## src/rtl/key_dispatch.sv

```systemverilog
// key_dispatch: PS/2 make-code decoder with repeat filter, move router into per-player FIFOs, system command pulses.
// Latency: key_event -> pN_move 2 cycles (rdy high at the next edge); key_event -> sys_cmd 1 cycle.
// Backpressure: pN_rdy low parks moves in a DEPTH-entry FIFO; a move hitting a full FIFO is dropped and counted.
// Build option: define KEY_DISPATCH_SWAP_EN to build the timed control-swap window; otherwise routing is always direct.

// Small synchronous FIFO with flush; a push into a full FIFO succeeds only alongside a pop.
module key_dispatch_fifo #(
   parameter int DEPTH = 4,
   parameter int W     = 2
) (
   input  logic                   clk,
   input  logic                   rstn,
   input  logic                   flush_i,
   input  logic                   push_i,
   input  logic                   pop_i,
   input  logic [W-1:0]           dat_i,
   output logic [W-1:0]           dat_o,
   output logic [$clog2(DEPTH):0] level_o,
   output logic                   full_o,
   output logic                   empty_o
);
   localparam int PW = $clog2(DEPTH);
   localparam logic [PW-1:0] PTR_ONE  = PW'(1);
   localparam logic [PW:0]   CNT_ONE  = (PW+1)'(1);
   localparam logic [PW:0]   CNT_FULL = (PW+1)'(DEPTH);

   logic [W-1:0]  mem_q [DEPTH];
   logic [PW-1:0] wr_q, wr_d, rd_q, rd_d;
   logic [PW:0]   cnt_q, cnt_d;
   logic          do_push, do_pop;

   assign full_o  = (cnt_q == CNT_FULL);
   assign empty_o = (cnt_q == '0);
   assign do_pop  = pop_i & ~empty_o;
   assign do_push = push_i & (~full_o | do_pop);
   assign dat_o   = mem_q[rd_q];
   assign level_o = cnt_q;

   // Pointer and occupancy next state; a flush overrides any push or pop.
   always_comb begin
      wr_d  = wr_q;
      rd_d  = rd_q;
      cnt_d = cnt_q;
      if (flush_i) begin
         wr_d  = '0;
         rd_d  = '0;
         cnt_d = '0;
      end else begin
         if (do_push) wr_d = wr_q + PTR_ONE;
         if (do_pop)  rd_d = rd_q + PTR_ONE;
         case ({do_push, do_pop})
            2'b10:   cnt_d = cnt_q + CNT_ONE;
            2'b01:   cnt_d = cnt_q - CNT_ONE;
            default: cnt_d = cnt_q;
         endcase
      end
   end

   // Pointer and occupancy registers.
   always_ff @(posedge clk or negedge rstn) begin
      if (!rstn) begin
         wr_q  <= '0;
         rd_q  <= '0;
         cnt_q <= '0;
      end else begin
         wr_q  <= wr_d;
         rd_q  <= rd_d;
         cnt_q <= cnt_d;
      end
   end

   // Entry storage; occupancy gates every read, so no reset is needed here.
   always_ff @(posedge clk) begin
      if (do_push && !flush_i) mem_q[wr_q] <= dat_i;
   end
endmodule

module key_dispatch #(
   parameter int DEPTH       = 4,
   parameter int SWAP_CYCLES = 10
) (
   input  logic                   clk,
   input  logic                   rstn,
   input  logic [10:0]            key_event,
   input  logic                   enable,
   input  logic                   swap_req,
   input  logic                   p1_rdy,
   input  logic                   p2_rdy,
   output logic [3:0]             p1_move,
   output logic [3:0]             p2_move,
   output logic [2:0]             sys_cmd,
   output logic                   swapped,
   output logic [$clog2(DEPTH):0] p1_level,
   output logic [$clog2(DEPTH):0] p2_level,
   output logic [7:0]             drop_cnt
);
   // Move encoding stored in the FIFOs.
   localparam logic [1:0] MV_UP = 2'd0, MV_DOWN = 2'd1, MV_LEFT = 2'd2, MV_RIGHT = 2'd3;

   logic        kv, ke0, kbrk;
   logic [7:0]  kcode;
   logic [8:0]  code9;
   logic [8:0]  last_q, last_d;
   logic        accept;
   logic        mv_vld, mv_src;
   logic [1:0]  mv_dir;
   logic [2:0]  sys_q, sys_d;
   logic        swap_act, to_p2;
   logic        push1, push2, pop1, pop2;
   logic        full1, full2, empty1, empty2;
   logic [1:0]  head1, head2;
   logic [3:0]  p1_move_q, p1_move_d, p2_move_q, p2_move_d;
   logic [7:0]  drop_q, drop_d;
   logic        drop;

   // Map a stored move to the one-hot {up,down,left,right} pulse.
   function automatic logic [3:0] dir2oh(input logic [1:0] d);
      return 4'b1000 >> d;
   endfunction

   assign kv    = key_event[10];
   assign ke0   = key_event[9];
   assign kbrk  = key_event[8];
   assign kcode = key_event[7:0];
   assign code9 = {ke0, kcode};

   // Repeat filter and key decode: only a make that differs from the last accepted code acts.
   always_comb begin
      accept = kv & ~kbrk & (code9 != last_q);
      last_d = last_q;
      mv_vld = 1'b0;
      mv_src = 1'b0;
      mv_dir = MV_UP;
      sys_d  = 3'b000;
      if (accept) begin
         last_d = code9;
      end else if (kv && kbrk && (code9 == last_q)) begin
         last_d = 9'd0;
      end
      if (accept) begin
         case (code9)
            9'h01D:  begin mv_vld = 1'b1; mv_src = 1'b0; mv_dir = MV_UP;    end
            9'h01B:  begin mv_vld = 1'b1; mv_src = 1'b0; mv_dir = MV_DOWN;  end
            9'h01C:  begin mv_vld = 1'b1; mv_src = 1'b0; mv_dir = MV_LEFT;  end
            9'h023:  begin mv_vld = 1'b1; mv_src = 1'b0; mv_dir = MV_RIGHT; end
            9'h175:  begin mv_vld = 1'b1; mv_src = 1'b1; mv_dir = MV_UP;    end
            9'h172:  begin mv_vld = 1'b1; mv_src = 1'b1; mv_dir = MV_DOWN;  end
            9'h16B:  begin mv_vld = 1'b1; mv_src = 1'b1; mv_dir = MV_LEFT;  end
            9'h174:  begin mv_vld = 1'b1; mv_src = 1'b1; mv_dir = MV_RIGHT; end
            default: mv_vld = 1'b0;
         endcase
         // System keys are recognised by scan code alone and ignore enable.
         case (kcode)
            8'h29:   sys_d = 3'b100;
            8'h4D:   sys_d = 3'b010;
            8'h2D:   sys_d = 3'b001;
            default: sys_d = 3'b000;
         endcase
      end
   end

`ifdef KEY_DISPATCH_SWAP_EN
   localparam logic [7:0] SWAP_LD = 8'(SWAP_CYCLES);
   logic [7:0] swap_q, swap_d;

   // Swap window: a request (re)loads the full length, otherwise count down to zero.
   always_comb begin
      swap_d = swap_q;
      if (swap_req)             swap_d = SWAP_LD;
      else if (swap_q != 8'd0)  swap_d = swap_q - 8'd1;
   end

   // Swap window counter register.
   always_ff @(posedge clk or negedge rstn) begin
      if (!rstn) swap_q <= 8'd0;
      else       swap_q <= swap_d;
   end

   assign swap_act = (swap_q != 8'd0);
`else
   localparam int unused_swap_cycles = SWAP_CYCLES;
   logic unused_swap_req;
   assign unused_swap_req = swap_req;
   assign swap_act        = 1'b0;
`endif

   // Routing uses the window state registered before this edge, so a same-edge request does not affect it.
   assign to_p2 = mv_src ^ swap_act;
   assign push1 = enable & mv_vld & ~to_p2;
   assign push2 = enable & mv_vld & to_p2;
   assign pop1  = enable & p1_rdy & ~empty1;
   assign pop2  = enable & p2_rdy & ~empty2;
   assign drop  = (push1 & full1 & ~pop1) | (push2 & full2 & ~pop2);

   key_dispatch_fifo #(.DEPTH(DEPTH), .W(2)) u_fifo1 (
      .clk(clk), .rstn(rstn), .flush_i(~enable), .push_i(push1), .pop_i(pop1),
      .dat_i(mv_dir), .dat_o(head1), .level_o(p1_level), .full_o(full1), .empty_o(empty1)
   );

   key_dispatch_fifo #(.DEPTH(DEPTH), .W(2)) u_fifo2 (
      .clk(clk), .rstn(rstn), .flush_i(~enable), .push_i(push2), .pop_i(pop2),
      .dat_i(mv_dir), .dat_o(head2), .level_o(p2_level), .full_o(full2), .empty_o(empty2)
   );

   // Next-state of the issue pulses and the saturating drop counter.
   always_comb begin
      p1_move_d = pop1 ? dir2oh(head1) : 4'd0;
      p2_move_d = pop2 ? dir2oh(head2) : 4'd0;
      drop_d    = drop_q;
      if (drop && (drop_q != 8'hFF)) drop_d = drop_q + 8'd1;
   end

   // Output and filter state registers.
   always_ff @(posedge clk or negedge rstn) begin
      if (!rstn) begin
         last_q    <= 9'd0;
         sys_q     <= 3'b000;
         p1_move_q <= 4'd0;
         p2_move_q <= 4'd0;
         drop_q    <= 8'd0;
      end else begin
         last_q    <= last_d;
         sys_q     <= sys_d;
         p1_move_q <= p1_move_d;
         p2_move_q <= p2_move_d;
         drop_q    <= drop_d;
      end
   end

   assign p1_move  = p1_move_q;
   assign p2_move  = p2_move_q;
   assign sys_cmd  = sys_q;
   assign swapped  = swap_act;
   assign drop_cnt = drop_q;
endmodule
```

## config.mk

```make
export PLATFORM = ihp-sg13g2
export DESIGN_NAME = key_dispatch
export DESIGN_NICKNAME = d
export VERILOG_FILES = /design/src/rtl/key_dispatch.sv
export SDC_FILE = /design/constraint.sdc
export NUM_CORES = 1
export LEC_CHECK = 0
export ABC_AREA = 1
export BUFFER_PORTS_ARGS = -buffer_cell sg13g2_buf_2
export CAP_MARGIN = 10
export CORE_UTILIZATION = 35
export DETAILED_ROUTE_END_ITERATION = 16
export GPL_TIMING_DRIVEN = 1
export HOLD_SLACK_MARGIN = 0.08
export PLACE_DENSITY = 0.55
export SYNTH_ARGS = -nofsm -noshare
export SYNTH_HDL_FRONTEND = slang
export SYNTH_SLANG_ARGS = --single-unit
```

## constraint.sdc

```tcl
create_clock -name clk -period 2.32 [get_ports clk]
set_input_delay 0.232 -clock clk [delete_from_list [all_inputs] [get_ports clk]]
set_output_delay 0.232 -clock clk [all_outputs]
set_load 0.05 [all_outputs]
```

==> results by group, run 1 <==
Global routing
  – Largest net degree at the start of global routing: 17
  – Remaining Overflow, GRT: 0
  – Vias in the first global route: around 2,500
  – Global Route Usage Sum: 5.361%
  – Initial antenna violation count: 0
  – Global-route wire length before repair: 15,360 µm

Worst setup path
  – Worst path slowest cell: o21ai_1
  – FF-to-FF setup slack: between 0.7 and 0.8 ns
  – Crit path cell chain: xor2_1 > nor2_1 > nor2b_2 > a21oi_2 > nand3_1 > o21ai_1 > nand2_2 > nor2_2 > xor2_1
  – Crit Path Category: flip-flop to flip-flop
  – Worst path most repeated cell: xor2_1
  – Crit-path max cell delay: about 0.29 ns
  – Reg2reg end: drop_cnt[4]$_DFFE_PN0P_
  – Crit end category: flip-flop
  – Worst reg2reg startpoint: last_q[0]$_DFFE_PN0P_
  – Highest net fanout along the worst path: 7
  – CP Data Arrival Time: 1.74 ns
  – Critical Path RT: about 2.5 ns
  – Cell count of the worst reg-to-reg path: 9
  – Critical Path Start Type: flip-flop

Routing
  – Final wirelength: roughly 9500 µm
  – DR pass1 iterations: 4
  – DR DRC count: 0
  – WL per Instance: roughly 22 µm
  – Via count: 2,435
  – DR iter-0 viols: about 110
  – ANT nets after route: 0
  – Vias per cell: approximately 5.5

Clock tree
  – CTS tree: done
  – Worst skew pair latency: 0.33 ns
  – Clk pin slew, worst setup/hold paths: 0.04 ns
  – Cts hold-fix bufs: 0
  – CTS max path bufs: 2
  – Clock sinks: 58
  – H-Tree Depth: 4
  – CTS buffer count: 17
  – Post-CTS setup buffers: 0
  – Cts repair resizes: 0
  – Root Driver: buf_4

STA
  – Clock Skews: 0.005829 ns
  – Fin. max-slew vios: 0
  – Measured slew at the worst slew-check pin: about 0.45 ns
  – Fin crit share: 65.86%
  – Max-fanout violation count: 1
  – Count of final setup violators: 0
  – Rel. slew slack: 82.01%
  – Unrepaired setup endpoints after global routing: no
  – WHS: just under 0.1 ns
  – Setup TNS: 0 ns
  – Fmax: 654.5 MHz
  – Endpoints failing hold: 0
  – Post-route minimum period: 1.528 ns

Outcome
  – Violated checks: max-fanout violations
  – Result of the run: complete, but fails checks

Pwr
  – Peak supply drop: slightly below 0.007 V
  – Leak: between 500 and 600 nW
  – Combinational share of power: approximately 15%
  – Sequential power share: a little under three fifths
  – PwrDens: ~440 mW/mm²
  – Clock Power Share: 29.5%
  – Int Pwr: ~2.2 mW
  – Switch share: 23.41%
  – Final Power: roughly 2.8 mW
  – Sw Pwr: about 660 µW

Logic synthesis
  – Synthesized area: ~0.0054 mm²
  – Netlist cell types: 29
  – Synth top cells by count: 66 x nand2_1, 58 x dfrbpq_1, 40 x inv_1
  – Ranking of synthesized cells by area: dfrbpq_1 52%, nand2_1 8.9%, o21ai_1 6.4%, xnor2_1 4.6%, nand3_1 4.4%
  – Mapped Avg Cell Area: approximately 15 µm²
  – Synth Flop Type: dfrbpq_1
  – Yosys reg bits: between 50 and 60
  – Share of the synthesized area in the top cell type: 52.50%
  – Synth warnings: 1
  – Register area share after synthesis: 52.50%
  – Most frequent cell after synthesis: nand2_1
  – Yosys top cell by area: dfrbpq_1
  – Cells after Synth: 356

Layout
  – Core Util, Final: roughly 42%
  – Post-route cell area: 0.006329 mm²
  – Area delta synth->final: 16.93%
  – Diodes inserted: 0
  – Share of cells above drive strength 1: between 10% and 20%
  – Total Nets Final: approximately 450

Hold path
  – Hold crit path type: primary input to async pin

Floorplan
  – # Taps: 0
  – Starting Density: between 30% and 40%
  – Row count: 32
  – Die area: 0.02539 mm²
  – Core area: approximately 0.015 mm²
  – Die H: 159.4 µm
  – I/O pin cnt: 43
  – Die Wd: 159.4 µm

Placement
  – Final HPWL DP: around 7300 µm
  – IO buf count: 40
  – Placement Cell Area: just under 0.006 mm²
  – Gpl congestion: roughly 0.49

Run
  – Max-cap violation count: 0
## sequential cells by signal, summed over array words and instances (netlist names)
name	cells
u_fifo2.level_o	3
u_fifo2.mem_q	8
p1_move	4
p2_move	4
u_fifo1.level_o	3
u_fifo1.wr_q	2
u_fifo2.wr_q	2
last_q	9
u_fifo1.rd_q	2
sys_cmd	3
u_fifo2.rd_q	2
drop_cnt	8
u_fifo1.mem_q	8
## per-layer routing
metal	share of wire, %	wire, µm	up-vias	GRT usage (%)
Metal1	-	-	1352	-
Metal5	0	0	-	0
Metal4	0.83	79	0	0
Metal3	46	4361	25	8.923
Metal2	53	5094	1058	12.99
## layout by cell type, fill, tap and decap left out, types with 4 or more instances in the layout
cell type / n
inv_1: 46
dfrbpq_1: 58
nor2b_1: 6
buf_2: 40
nand2b_1: 4
nand4_1: 9
xnor2_1: 17
nor3_1: 12
a21oi_1: 19
xor2_1: 4
nor2_1: 29
o21ai_1: 38
buf_1: 12
tiehi: 16
nand2_1: 66
buf_8: 16
nand3_1: 26
## layout make-up
| type | count | area, µm² |
|---|---|---|
| Tie cell | 17 | 123.4 |
| Clock buffer | 17 | 391.9 |
| Fill cell | 946 | 8651 |
| Inverter | 43 | 243.1 |
| Clock inverter | 6 | 32.66 |
| Timing Repair Buffer | 52 | 450.0 |
| Sequential cell | 58 | 2841 |
| Multi-Input combinational cell | 246 | 2246 |
## critical path: cells and delay by family, from the launching register on
kind / cells / cell delay, ns
flip-flops: 1 / 0.20
XOR/XNOR: 2 / 0.22
AND/OR/NAND/NOR: 5 / 0.57
AO/OA/AOI/OAI: 2 / 0.42
## logic make-up after synthesis
logic type                share of synthesized area [%]
xor gates and xnor gates                          5.632
DFF                                               52.50
buffers and inverters                             5.732
muxes                                            0.6705
AOI/OAI and AO/OA                                 10.53
and+or+nand+nor                                   24.67
other                                            0.2682
## power by group through the flow
stage / clock network [mW] / registers (mW) / logic (mW)
floorplan: 0 / 1.63 / 0.232
global placement: 0 / 1.56 / 0.426
detailed placement: 0 / 1.56 / 0.435
CTS: 0.851 / 1.55 / 0.436
global route: 0.900 / 1.56 / 0.483
finish: 0.829 / 1.55 / 0.434
## worst max path at each step
| stage | startpoint | to |
|---|---|---|
| 3_5_place_dp | key_event[0] | drop_cnt[4]$_DFFE_PN0P_ |
| 5_1_grt | last_q[0]$_DFFE_PN0P_ | drop_cnt[4]$_DFFE_PN0P_ |
| 4_1_cts | last_q[0]$_DFFE_PN0P_ | drop_cnt[4]$_DFFE_PN0P_ |
| 3_3_place_gp | key_event[0] | drop_cnt[4]$_DFFE_PN0P_ |
| 6_report | last_q[0]$_DFFE_PN0P_ | drop_cnt[4]$_DFFE_PN0P_ |
| 2_1_floorplan | key_event[0] | drop_cnt[4]$_DFFE_PN0P_ |
## per-stage QoR
stage                     instances  setup WS (ns)
after floorplan                 371         0.9458
after global placement          416         0.6259
after detailed placement        416         0.6051
after CTS                       439         0.7844
after global routing            439         0.6464
final                           439         0.7920
(Power assumes the default switching activity.)
==> inputs of run 2 (changes only) <==
--- a/config.mk
+++ b/config.mk
@@ -5,14 +5,14 @@
 export SDC_FILE = /design/constraint.sdc
 export NUM_CORES = 1
 export LEC_CHECK = 0
-export ABC_AREA = 1
+export ABC_AREA = 0
 export BUFFER_PORTS_ARGS = -buffer_cell sg13g2_buf_2
 export CAP_MARGIN = 10
 export CORE_UTILIZATION = 35
 export DETAILED_ROUTE_END_ITERATION = 16
 export GPL_TIMING_DRIVEN = 1
 export HOLD_SLACK_MARGIN = 0.08
-export PLACE_DENSITY = 0.55
+export PLACE_DENSITY = 0.56
 export SYNTH_ARGS = -nofsm -noshare
 export SYNTH_HDL_FRONTEND = slang
 export SYNTH_SLANG_ARGS = --single-unit
==> constraint.sdc (replaced) <==
create_clock -name clk -period 1.23 [get_ports clk]
set_input_delay 0.123 -clock clk [delete_from_list [all_inputs] [get_ports clk]]
set_output_delay 0.123 -clock clk [all_outputs]
set_load 0.05 [all_outputs]
==> run 2 against run 1 <==
- core utilization rose by 6.6 points
- critical endpoint is now u_fifo2.mem_q[3][0]$_DFFE_PP_
- via count rose by 17%
- largest cell class unchanged
- wire length rose by 16%
- the flow finishes with violations (max-fanout violations, negative setup slack)
- critical path depth fell by 1
==> results by group, run 2 <==
Outcome
  – Result of the run: complete, but fails checks (unchanged)
  – Violated checks: max-fanout violations, negative setup slack (was max-fanout violations)

Worst setup path
  – FF-to-FF setup slack: -0.11 ns (was 0.79 ns)
  – Reg2reg end: u_fifo2.mem_q[3][0]$_DFFE_PP_ (was drop_cnt[4]$_DFFE_PN0P_)
  – Critical Path Start Type: flip-flop (unchanged)
  – Critical Path RT: 1.44 ns (was 2.53 ns)
  – Critical Path Sink: u_fifo2.mem_q[3][0]$_DFFE_PP_ (was drop_cnt[4]$_DFFE_PN0P_)
  – Worst reg2reg startpoint: last_q[3]$_DFFE_PN0P_ (was last_q[0]$_DFFE_PN0P_)
  – Crit Path Category: flip-flop to flip-flop (unchanged)
  – Cell count of the worst reg-to-reg path: 8 (was 9)
  – Crit end category: flip-flop (unchanged)
  – Worst setup path start: last_q[3]$_DFFE_PN0P_ (was last_q[0]$_DFFE_PN0P_)
  – CP Data Arrival Time: 1.55 ns (was 1.74 ns)
  – Highest net fanout along the worst path: 8 (was 7)

Global routing
  – Global Route Usage Sum: 6.088% (was 5.361%)
  – Largest net degree at the start of global routing: 17 (unchanged)
  – Initial antenna violation count: 0 (unchanged)
  – Vias in the first global route: 2,962 (was 2,529)
  – Remaining Overflow, GRT: 0 (unchanged)
  – Global-route wire length before repair: 18,240 µm (was 15,360 µm)

Placement
  – Gpl congestion: 0.4963 (was 0.4891)
  – Final HPWL DP: 8359 µm (was 7310 µm)
  – IO buf count: 40 (unchanged)

Layout
  – Max FFs per register: 9 (unchanged)
  – Diodes inserted: 0 (unchanged)
  – Commonest non-fill, non-tap cell in the layout: buf_1 (was nand2_1)
  – Total Nets Final: 519 (was 452)
  – Reg with most FFs: last_q (unchanged)
  – Core Util, Final: 48.83% (was 42.25%)
  – Share of cells above drive strength 1: 22.76% (was 15.26%)
  – Commonest cells after routing, fill and taps aside: 87 x buf_1, 53 x buf_2, 46 x dfrbpq_1, 26 x nand2_1, 25 x inv_1 (was 66 x nand2_1, 58 x dfrbpq_1, 46 x inv_1, 40 x buf_2, 38 x o21ai_1)
  – Area delta synth->final: 35.34% (was 16.93%)

Floorplan
  – I/O pin cnt: 43 (unchanged)
  – Starting Density: 36.08% (was 36.13%)
  – # Taps: 0 (unchanged)
  – Die Wd: 162.9 µm (was 159.4 µm)
  – Die H: 162.9 µm (was 159.4 µm)
  – Die area: 0.02653 mm² (was 0.02539 mm²)
  – Row count: 33 (was 32)
  – Core area: 0.01587 mm² (was 0.01498 mm²)

Clock tree
  – CTS tree: done (unchanged)
  – CTS buffer count: 17 (unchanged)
  – H-Tree Depth: 4 (unchanged)
  – Clock sinks: 58 (unchanged)
  – Root Driver: buf_4 (unchanged)
  – Clk pin slew, worst setup/hold paths: 0.03 ns (was 0.04 ns)
  – CTS max path bufs: 2 (unchanged)
  – Worst skew pair latency: 0.33 ns (about the same)

Logic synthesis
  – Synthesized area: 0.005724 mm² (was 0.005412 mm²)
  – Yosys top cell by area: dfrbpq_1 (unchanged)
  – Share of the synthesized area in the top cell type: 49.64% (was 52.50%)
  – Netlist cell types: 33 (was 29)
  – Yosys reg bits: 58 (unchanged)
  – Register area share after synthesis: 49.64% (was 52.50%)
  – Most frequent cell after synthesis: dfrbpq_1 (was nand2_1)
  – Ranking of synthesized cells by area: dfrbpq_1 50%, mux2_1 4.1%, nand2_1 3.5%, a21oi_1 3.5%, o21ai_1 3.5% (was dfrbpq_1 52%, nand2_1 8.9%, o21ai_1 6.4%, xnor2_1 4.6%, nand3_1 4.4%)
  – Synth top cells by count: 58 x dfrbpq_1, 28 x nand2_1, 22 x a21oi_1, 22 x nor2_1, 22 x o21ai_1 (was 66 x nand2_1, 58 x dfrbpq_1, 40 x inv_1)
  – Synth Flop Type: dfrbpq_1 (unchanged)
  – Synth warnings: 1 (unchanged)
  – Cells after Synth: 327 (was 356)
  – Mapped Avg Cell Area: 17.51 µm² (was 15.20 µm²)

Routing
  – Routed length on Metal3: 4771 µm (was 4361 µm)
  – Wire length on Metal2: 6185 µm (was 5094 µm)
  – Routed wl Metal4: 109 µm (was 79 µm)
  – DR DRC count: 0 (unchanged)
  – ANT nets after route: 0 (unchanged)
  – WL per Instance: 21.53 µm (was 21.72 µm)
  – Vias per cell: 5.537 (was 5.547)
  – Final wirelength: 11,070 µm (was 9534 µm)
  – DR pass1 iterations: 4 (unchanged)
  – DR iter-0 viols: 114 (was 112)
  – Via count: 2,846 (was 2,435)

STA
  – Endpoints failing hold: 0 (unchanged)
  – Clock Skews: 0.004323 ns (was 0.005829 ns)
  – WHS: 0.1008 ns (was 0.09789 ns)
  – Post-route minimum period: 1.336 ns (was 1.528 ns)
  – Fin. max-slew vios: 0 (unchanged)
  – Count of final setup violators: 42 (was 0)
  – Unrepaired setup endpoints after global routing: yes (was no)
  – Fin crit share: 108.7% (was 65.86%)
  – Rel. slew slack: 88.27% (was 82.01%)
  – Final WS setup: -0.1065 ns (was 0.7920 ns)
  – Max-fanout violation count: 1 (unchanged)
  – Fmax: 748.2 MHz (was 654.5 MHz)
  – Measured slew at the worst slew-check pin: 0.2942 ns (was 0.4510 ns)

Hold path
  – Hold crit path type: primary input to flip-flop (was primary input to async pin)

Pwr
  – Peak supply drop: 0.007871 V (was 0.006787 V)
  – PwrDens: 591.6 mW/mm² (was 443.9 mW/mm²)
  – Final Power: 4.583 mW (was 2.809 mW)
  – Leak: 550.6 nW (was 565.8 nW)

Run
  – Max-cap violation count: 0 (unchanged)
==> run 2: cell types whose count changed after synthesis, moves of 12 or more <==
| cell | change |
|---|---|
| nand2_1 | -38 |
| inv_1 | -21 |
| nand3_1 | -19 |
| o21ai_1 | -16 |
| nor4_1 | +12 |
==> run 2: worst max-delay path, cell delays in order, from the launching register on <==
cell and delay, ns:
dfrbpq_2 0.20, xnor2_1 0.10, nand4_1 0.18, or4_2 0.28
buf_1 0.09, nand2_2 0.04, buf_2 0.08, a21oi_2 0.07
mux2_2 0.17
==> run 2: how the worst min path moves through the flow <==
stage / startpoint / end / slack (ns) / depth (start not counted)
5_1_grt: key_event[2] / sys_cmd[0]$_DFF_PN0_ / 0.1 / 4
3_3_place_gp: drop_cnt[3]$_DFFE_PN0P_ / drop_cnt[3]$_DFFE_PN0P_ / 0.28 / 1
3_5_place_dp: drop_cnt[3]$_DFFE_PN0P_ / drop_cnt[3]$_DFFE_PN0P_ / 0.27 / 1
2_1_floorplan: key_event[6] / sys_cmd[2]$_DFF_PN0_ / 0.18 / 1
4_1_cts: key_event[2] / sys_cmd[0]$_DFF_PN0_ / 0.09 / 4
6_report: key_event[2] / sys_cmd[0]$_DFF_PN0_ / 0.10 / 4
==> run 2: kinds of logic (layout without fill, tap and decap cells) <==
| family | after synthesis | in the layout | share of synthesized area (%) |
|---|---|---|---|
| AND/OR/NAND/NOR | 141 | 141 | 23.04 |
| buffers and inverters | 30 | 202 | 3.899 |
| AO/OA/AOI/OAI | 53 | 53 | 9.033 |
| multiplexers | 25 | 25 | 9.572 |
| other | 2 | 17 | 0.2536 |
| flip-flops | 58 | 58 | 49.64 |
| XOR/XNOR | 18 | 18 | 4.564 |
==> run 2: routing by layer <==
layer / vias to the layer above / part of all wire [%] / global-route usage, %
Metal3: 29 / 43 / 9.462
Metal5: - / 0 / 0
Metal4: 0 / 0.98 / 0
Metal2: 1272 / 56 / 15.56
Metal1: 1545 / - / -
==> run 2: final cells by class <==
type | instances | area [µm²]
fill | 932 | 8119
sequential | 58 | 2863
multi-input combinational | 237 | 2763
timing repair buffer | 152 | 1412
clock buffer | 25 | 450.0
tie | 17 | 123.4
inverter | 19 | 103.4
clock inverter | 6 | 32.66
==> run 2: repair_timing <==
item,4_1_cts,5_1_grt
endpoints found under the setup margin,44,46
setup buffers,4,5
hold buffers,12,0
hold endpoints to repair,19,0
gates resized for setup,15,9
pin swaps,10,8
==> run 2: power breakdown <==
group          total [mW]  internal, mW  switching (mW)
combinational       0.296         0.144           0.152
clock                1.66          1.07           0.597
sequential           2.62          2.61          0.0192
==> run 2: metrics by stage <==
step	setup WS, ns	area [µm²]	TNS, ns	instances
finish	-0.1065	7747	-2.521	514
CTS	-0.09939	7669	-2.225	510
global route	-0.1760	7747	-5.383	514
floorplan	-0.07406	5951	-0.5924	342
global placement	-0.2402	6889	-5.698	463
detailed placement	-0.2261	6889	-6.290	463
